[config.mk]
export PLATFORM = asap7
export DESIGN_NAME = dma_io_port
export DESIGN_NICKNAME = d
export VERILOG_FILES = /design/src/rtl/dma_pkg.sv /design/src/rtl/dma_sync_fifo.sv /design/src/rtl/dma_io_port.sv
export SDC_FILE = /design/constraint.sdc
export NUM_CORES = 1
export LEC_CHECK = 0
export BUFFER_PORTS_ARGS = -buffer_cell BUFx2_ASAP7_75t_R
export CAP_MARGIN = 20
export CORE_MARGIN = 0.5
export CORE_UTILIZATION = 30
export CORNER = BC
export DETAILED_ROUTE_END_ITERATION = 10
export PLACE_DENSITY = 0.47
export SLEW_MARGIN = 20
export SYNTH_ARGS = -nofsm -noshare
export SYNTH_HDL_FRONTEND = slang
export SYNTH_SLANG_ARGS = --single-unit
[constraint.sdc]
# times in ps, capacitances in fF
create_clock -name CLK -period 270 [get_ports CLK]
set_input_delay 54 -clock CLK [delete_from_list [all_inputs] [get_ports CLK]]
set_output_delay 54 -clock CLK [all_outputs]
set_load 2 [all_outputs]
[src/rtl/dma_pkg.sv]
// Shared types and constants for the DMA channel I/O port.
package dma_pkg;

  typedef enum logic [1:0] {
    ST_IDLE  = 2'd0,
    ST_ARMED = 2'd1,
    ST_REQ   = 2'd2,
    ST_DONE  = 2'd3
  } dma_state_e;

  localparam logic DIR_DEV2MEM = 1'b0;
  localparam logic DIR_MEM2DEV = 1'b1;

  localparam int DMA_DW_DEFAULT = 8;

endpackage

[src/rtl/dma_sync_fifo.sv]
// First-word fall-through FIFO; pop and push in the same cycle keep the count.
module dma_sync_fifo #(
  parameter int DW    = 8,
  parameter int DEPTH = 8
) (
  input  logic                       clk_i,
  input  logic                       rst_i,
  input  logic                       push_i,
  input  logic                       pop_i,
  input  logic                       flush_i,
  input  logic [DW-1:0]              din_i,
  output logic [DW-1:0]              head_o,
  output logic [$clog2(DEPTH):0]     count_o,
  output logic                       full_o,
  output logic                       empty_o,
  output logic                       ovf_pulse_o,
  output logic                       unf_pulse_o
);

  localparam int AW = $clog2(DEPTH);
  localparam int CW = AW + 1;
  localparam logic [CW-1:0] DEPTH_C = CW'(DEPTH);

  logic [DW-1:0] mem_q [DEPTH];
  logic [AW-1:0] wr_ptr_q, wr_ptr_d;
  logic [AW-1:0] rd_ptr_q, rd_ptr_d;
  logic [CW-1:0] count_q, count_d;
  logic          do_push, do_pop;

  assign full_o  = (count_q == DEPTH_C);
  assign empty_o = (count_q == '0);

  // A pop frees the slot, so a push into a full FIFO is accepted when paired with one.
  assign do_pop  = pop_i & ~empty_o;
  assign do_push = push_i & (~full_o | do_pop);

  assign ovf_pulse_o = push_i & full_o & ~do_pop;
  assign unf_pulse_o = pop_i & empty_o;

  assign head_o  = empty_o ? '0 : mem_q[rd_ptr_q];
  assign count_o = count_q;

  always_comb begin
    wr_ptr_d = wr_ptr_q;
    rd_ptr_d = rd_ptr_q;
    count_d  = count_q;
    if (flush_i) begin
      wr_ptr_d = '0;
      rd_ptr_d = '0;
      count_d  = '0;
    end else begin
      if (do_push) wr_ptr_d = wr_ptr_q + 1'b1;
      if (do_pop)  rd_ptr_d = rd_ptr_q + 1'b1;
      case ({do_push, do_pop})
        2'b10:   count_d = count_q + 1'b1;
        2'b01:   count_d = count_q - 1'b1;
        default: count_d = count_q;
      endcase
    end
  end

  always_ff @(posedge clk_i) begin
    if (rst_i) begin
      wr_ptr_q <= '0;
      rd_ptr_q <= '0;
      count_q  <= '0;
    end else begin
      wr_ptr_q <= wr_ptr_d;
      rd_ptr_q <= rd_ptr_d;
      count_q  <= count_d;
    end
  end

  always_ff @(posedge clk_i) begin
    if (do_push && !flush_i) mem_q[wr_ptr_q] <= din_i;
  end

endmodule

[src/rtl/dma_io_port.sv]
// Device-side DMA channel port: buffers peripheral data and handshakes with the DMAC I/O side.
module dma_io_port
  import dma_pkg::*;
#(
  parameter int DW     = DMA_DW_DEFAULT,
  parameter int DEPTH  = 8,
  parameter int THRESH = 4
) (
  input  logic          CLK,
  input  logic          RST,
  input  logic          DIR,
  input  logic          CLR,
  input  logic          DEV_WR,
  input  logic [DW-1:0] DEV_DATA,
  input  logic          DEV_RD,
  output logic [DW-1:0] DEV_Q,
  output logic          DEV_FULL,
  output logic          DEV_EMPTY,
  output logic          DREQ,
  input  logic          DACK,
  input  logic          IOR,
  input  logic          IOW,
  input  logic          EOP,
  output logic [DW-1:0] BUS_DOUT,
  input  logic [DW-1:0] BUS_DIN,
  output logic          RDY,
  output logic          DONE,
  output logic          OVF,
  output logic          UNF
);

  localparam int CW = $clog2(DEPTH) + 1;
  localparam logic [CW-1:0] DEPTH_C  = CW'(DEPTH);
  localparam logic [CW-1:0] THRESH_C = CW'(THRESH);

  dma_state_e    state_q;
  logic          dir_q;
  logic          dreq_q, done_q, ovf_q, unf_q;

  logic          bus_pop, bus_push;
  logic          fifo_push, fifo_pop;
  logic [DW-1:0] fifo_din, fifo_head;
  logic [CW-1:0] fifo_count;
  logic          fifo_full, fifo_empty;
  logic          ovf_pulse, unf_pulse;
  logic          thresh_met, release_req, eop_hit;

  assign bus_pop  = DACK & IOR & (dir_q == DIR_DEV2MEM);
  assign bus_push = DACK & IOW & (dir_q == DIR_MEM2DEV);

  assign fifo_push = (dir_q == DIR_MEM2DEV) ? bus_push : DEV_WR;
  assign fifo_pop  = (dir_q == DIR_MEM2DEV) ? DEV_RD   : bus_pop;
  assign fifo_din  = (dir_q == DIR_MEM2DEV) ? BUS_DIN  : DEV_DATA;

  dma_sync_fifo #(
    .DW    (DW),
    .DEPTH (DEPTH)
  ) u_fifo (
    .clk_i       (CLK),
    .rst_i       (RST),
    .push_i      (fifo_push),
    .pop_i       (fifo_pop),
    .flush_i     (CLR),
    .din_i       (fifo_din),
    .head_o      (fifo_head),
    .count_o     (fifo_count),
    .full_o      (fifo_full),
    .empty_o     (fifo_empty),
    .ovf_pulse_o (ovf_pulse),
    .unf_pulse_o (unf_pulse)
  );

  // Thresholds look at the registered count, i.e. the count after the previous edge's update.
  assign thresh_met  = (dir_q == DIR_DEV2MEM) ? (fifo_count >= THRESH_C)
                                              : ((DEPTH_C - fifo_count) >= THRESH_C);
  assign release_req = (dir_q == DIR_DEV2MEM) ? fifo_empty : fifo_full;
  assign eop_hit     = DACK & EOP;

  always_ff @(posedge CLK) begin
    if (RST) begin
      state_q <= ST_IDLE;
      dir_q   <= DIR_DEV2MEM;
      dreq_q  <= 1'b0;
      done_q  <= 1'b0;
      ovf_q   <= 1'b0;
      unf_q   <= 1'b0;
    end else begin
      if (state_q == ST_IDLE) dir_q <= DIR;
      if (ovf_pulse) ovf_q <= 1'b1;
      // A device-side pop on empty is harmless; only a DMAC read on empty is an underflow.
      if (unf_pulse && dir_q == DIR_DEV2MEM) unf_q <= 1'b1;

      if (CLR) begin
        state_q <= ST_IDLE;
        dreq_q  <= 1'b0;
        done_q  <= 1'b0;
        ovf_q   <= 1'b0;
        unf_q   <= 1'b0;
      end else begin
        case (state_q)
          ST_IDLE: begin
            state_q <= ST_ARMED;
            dreq_q  <= 1'b0;
          end
          ST_ARMED: begin
            if (eop_hit) begin
              state_q <= ST_DONE;
              done_q  <= 1'b1;
              dreq_q  <= 1'b0;
            end else if (thresh_met) begin
              state_q <= ST_REQ;
              dreq_q  <= 1'b1;
            end
          end
          ST_REQ: begin
            if (eop_hit) begin
              state_q <= ST_DONE;
              done_q  <= 1'b1;
              dreq_q  <= 1'b0;
            end else if (release_req) begin
              state_q <= ST_ARMED;
              dreq_q  <= 1'b0;
            end
          end
          ST_DONE: begin
            dreq_q <= 1'b0;
          end
          default: begin
            state_q <= ST_IDLE;
            dreq_q  <= 1'b0;
          end
        endcase
      end
    end
  end

  assign RDY       = DACK & (((dir_q == DIR_DEV2MEM) & ~fifo_empty) |
                             ((dir_q == DIR_MEM2DEV) & ~fifo_full));
  assign BUS_DOUT  = fifo_head;
  assign DEV_Q     = fifo_head;
  assign DEV_FULL  = fifo_full;
  assign DEV_EMPTY = fifo_empty;
  assign DREQ      = dreq_q;
  assign DONE      = done_q;
  assign OVF       = ovf_q;
  assign UNF       = unf_q;

endmodule
==> summary.txt <==
Setup path
  • Crit path max-delay family: buffers and inverters
  • Crit. End Element: output pin
  • CP startpoint kind: register
  • Req. time, crit path: 216 ps
  • Critical path type: register to output pin
  • WP data arrival: 221 ps
  • Cell Chain, Critical Path: BUFx6f -> BUFx12f -> OA211x2 -> OR3x1 -> AND3x1 -> BUFx3
  • Worst Path Max Fanout: 22
  • CP Buf/Inv Count: 3
  • Slowest stage delay, CP: 44 ps
  • Slowest stage cell, crit path: DFFHQNx2

Layout
  • Most frequent cells in the layout: DFFHQNx1 (83), AOI21x1 (76), AND3x1 (67)
  • Final core occ: 0.340
  • Final Non-Filler Cells: 658
  • Synthesis-to-layout area growth: 11.1%
  • Final nets: 573
  • Diodes inserted: 0
  • Commonest non-fill, non-tap cell in the layout: DFFHQNx1
  • Share of layout cells above drive strength 1: 0.340

GRT
  • Tot GR Track Use: 0.0701
  • Largest net degree at the start of global routing: 37
  • Grt M2 use: 0.169
  • M3 usage: 0.140
  • First-pass GRT wire length: 2180 um
  • Grt total ovfl: 0
  • Top Usage Layer GRT: M2
  • Vias in the first global route: 4322
  • M4 Use GR: 0.0205

Logic synthesis
  • Top_reg_cell synth: DFFHQNx1
  • Mapped Nets: 536
  • Syn Inst Count: 509
  • Mean Syn Cell Area: 0.130 um^2
  • Post-synthesis sequential area ratio: 0.371
  • Mapped cell area: 66.1 um^2
  • Yosys reg bits: 84
  • Ys Warns: 1
  • Synth async-reset ratio: 0
  • Count of cell types in the netlist: 35

Die
  • Die H: 15.8 um
  • Core area: 216 um^2
  • Starting Density: 0.306
  • I/O pin cnt: 49
  • Die area: 251 um^2
  • # rows: 54
  • Chip Width: 15.8 um

Placement
  • Port Buf Inserts: 48
  • GP Congestion: 0.524
  • Placed cells: 636
  • HPWL after detailed placement: 970 um

Timing
  • Final WS setup: -4.57 ps
  • Period utilization: 1.02
  • Max-slew violation count: 0
  • Worst slew pin tran: 120 ps
  • RSZ-0062 raised after global routing: true
  • Achievable Freq: 3.64 GHz
  • Final Hold Fails: 0
  • Minimum clock period: 275 ps
  • Setup-failing EPs final: 16
  • Max_slew headroom: 0.624
  • Layout Skew: 3.23 ps

Clock network
  • TritonCTS Buffers: 9
  • CTS Hold Bufs: 0
  • Clock Pin Slew Worst Setup and Hold Paths: 19 ps
  • Max Root-Sink Buffers: 2
  • CTS tree: done
  • CTS H-tree depth: 3
  • Worst skew pair latency: 48 ps
  • Clock sink total: 84
  • Clock root buffer: BUFx4

Outcome
  • Status: finished with violations
  • Violated checks: negative setup slack

Min path
  • Hold Crit Class: input pin to register

Power and ir drop
  • Pwr Density: 15300 mW/mm^2
  • Leakage: 52.9 nW
  • Worst VDD drop: 4.33 mV
  • Overall Power: 1.13 mW

Drt
  • Detail Route Antenna Nets: 0
  • Drt wl/cell: 2.12 um
  • DRT iter0 DRCs: 70
  • Final wirelength: 1390 um
  • Drt via density: 6.86
  • DR pass1 iterations: 3
  • Via count: 4512
  • Post-route DRC: 0

Flow run
  • MaxCap Viol Count: 0
==> synthesized netlist by cell type, types with 2 or more instances <==
library cell / n / area (um^2)
DFFHQNx1: 84 / 24.5
AOI21x1: 76 / 8.86
AND3x1: 70 / 6.12
INVx1: 53 / 2.32
NAND2x1: 40 / 3.50
OA211x2: 38 / 4.43
BUFx2: 29 / 2.11
OR3x1: 21 / 1.84
AND2x2: 19 / 1.66
AND3x2: 15 / 1.53
NAND2x2: 9 / 1.31
AO21x1: 8 / 0.700
BUFx12f: 8 / 2.10
OA21x2: 6 / 0.612
OR4x1: 4 / 0.408
OAI21x1: 3 / 0.350
XNOR2x2: 3 / 0.481
XOR2x2: 3 / 0.481
AND3x4: 2 / 0.408
AO32x1: 2 / 0.233
BUFx3: 2 / 0.175
==> per-layer routing <==
| layer | wire length [um] | vias up |
|---|---|---|
| M7 | 0 | - |
| M6 | 0 | 0 |
| M5 | 26 | 0 |
| M4 | 74 | 36 |
| M3 | 678 | 158 |
| M2 | 613 | 2509 |
| M1 | - | 1809 |
==> timing repair <==
action                                  CTS  global route
cloned                                    6             0
endpoints found under the setup margin   16            16
pin swaps                                 0            25
setup buffers                             1             0
endpoints found under the hold margin     0             0
gates resized for setup                  14            28
==> per-stage QoR <==
stage / instance area (um^2) / setup WS, ps / TNS (ps) / hold slack [ps]
6_report: 73.4 / -4.57 / -39.0 / 19.2
3_3_place_gp: 69.3 / 30.1 / 0 / 36.0
3_5_place_dp: 69.3 / 28.6 / 0 / 36.3
4_1_cts: 72.4 / -3.34 / -39.1 / 18.2
2_1_floorplan: 66.1 / 39.6 / 0 / 35.2
5_1_grt: 73.4 / -10.3 / -151 / 18.2
==> cell families (layout without fill, tap and decap cells) <==
kind of cell	count (synthesis)	after routing	synth area share
xor gates and xnor gates	7	7	0.0172
and+or+nand+nor	183	183	0.258
AOI/OAI and AO/OA	139	139	0.245
DFF	84	84	0.371
buffers and inverters	95	136	0.106
adders and majority gates	1	1	0.00309
==> sequential cells by signal, indices dropped and copies added (netlist names), named ones only <==
| register | flops |
|---|---|
| u_fifo.rd_ptr_q | 3 |
| u_fifo.count_o | 4 |
| OVF | 1 |
| UNF | 1 |
| u_fifo.wr_ptr_q | 3 |
| u_fifo.mem_q | 64 |
| dir_q | 1 |
| DREQ | 1 |
| state_q | 2 |
| DONE | 1 |
==> worst register-to-register path, delay by kind of cell (launching register included) <==
family,cells,stage delay [ps]
compound gates,2,37
xor+xnor,1,27
flops,1,51
buf+inv,1,20
simple gates,3,79
==> final timing paths <==
kind / from / to / slack [ps] / cells after the start
worst max-delay path: register / DEV_Q[7] / -5 / 6
worst min-delay path: RST / dir_q / 19 / 3
worst max register to register: u_fifo.count_o[2] / u_fifo.count_o[0] / 49 / 7
worst min register to register: u_fifo.mem_q[5][7] / u_fifo.mem_q[5][7] / 36 / 1
==> area by class of cell <==
class / instances / area [um^2]
Multi-Input combinational cell: 330 / 34.7
Clock buffer: 14 / 1.97
Sequential cell: 84 / 24.5
Timing Repair Buffer: 66 / 6.47
Inverter: 55 / 2.46
Tap cell: 108 / 3.15
Fill cell: 1055 / 142
Clock inverter: 1 / 0.117
==> where the power goes <==
part / total, mW / internal, mW / switching (mW)
Sequential: 0.565 / 0.531 / 0.0341
Clock: 0.358 / 0.191 / 0.167
Combinational: 0.203 / 0.100 / 0.103
No activity file was read; power rests on OpenSTA's default activity.
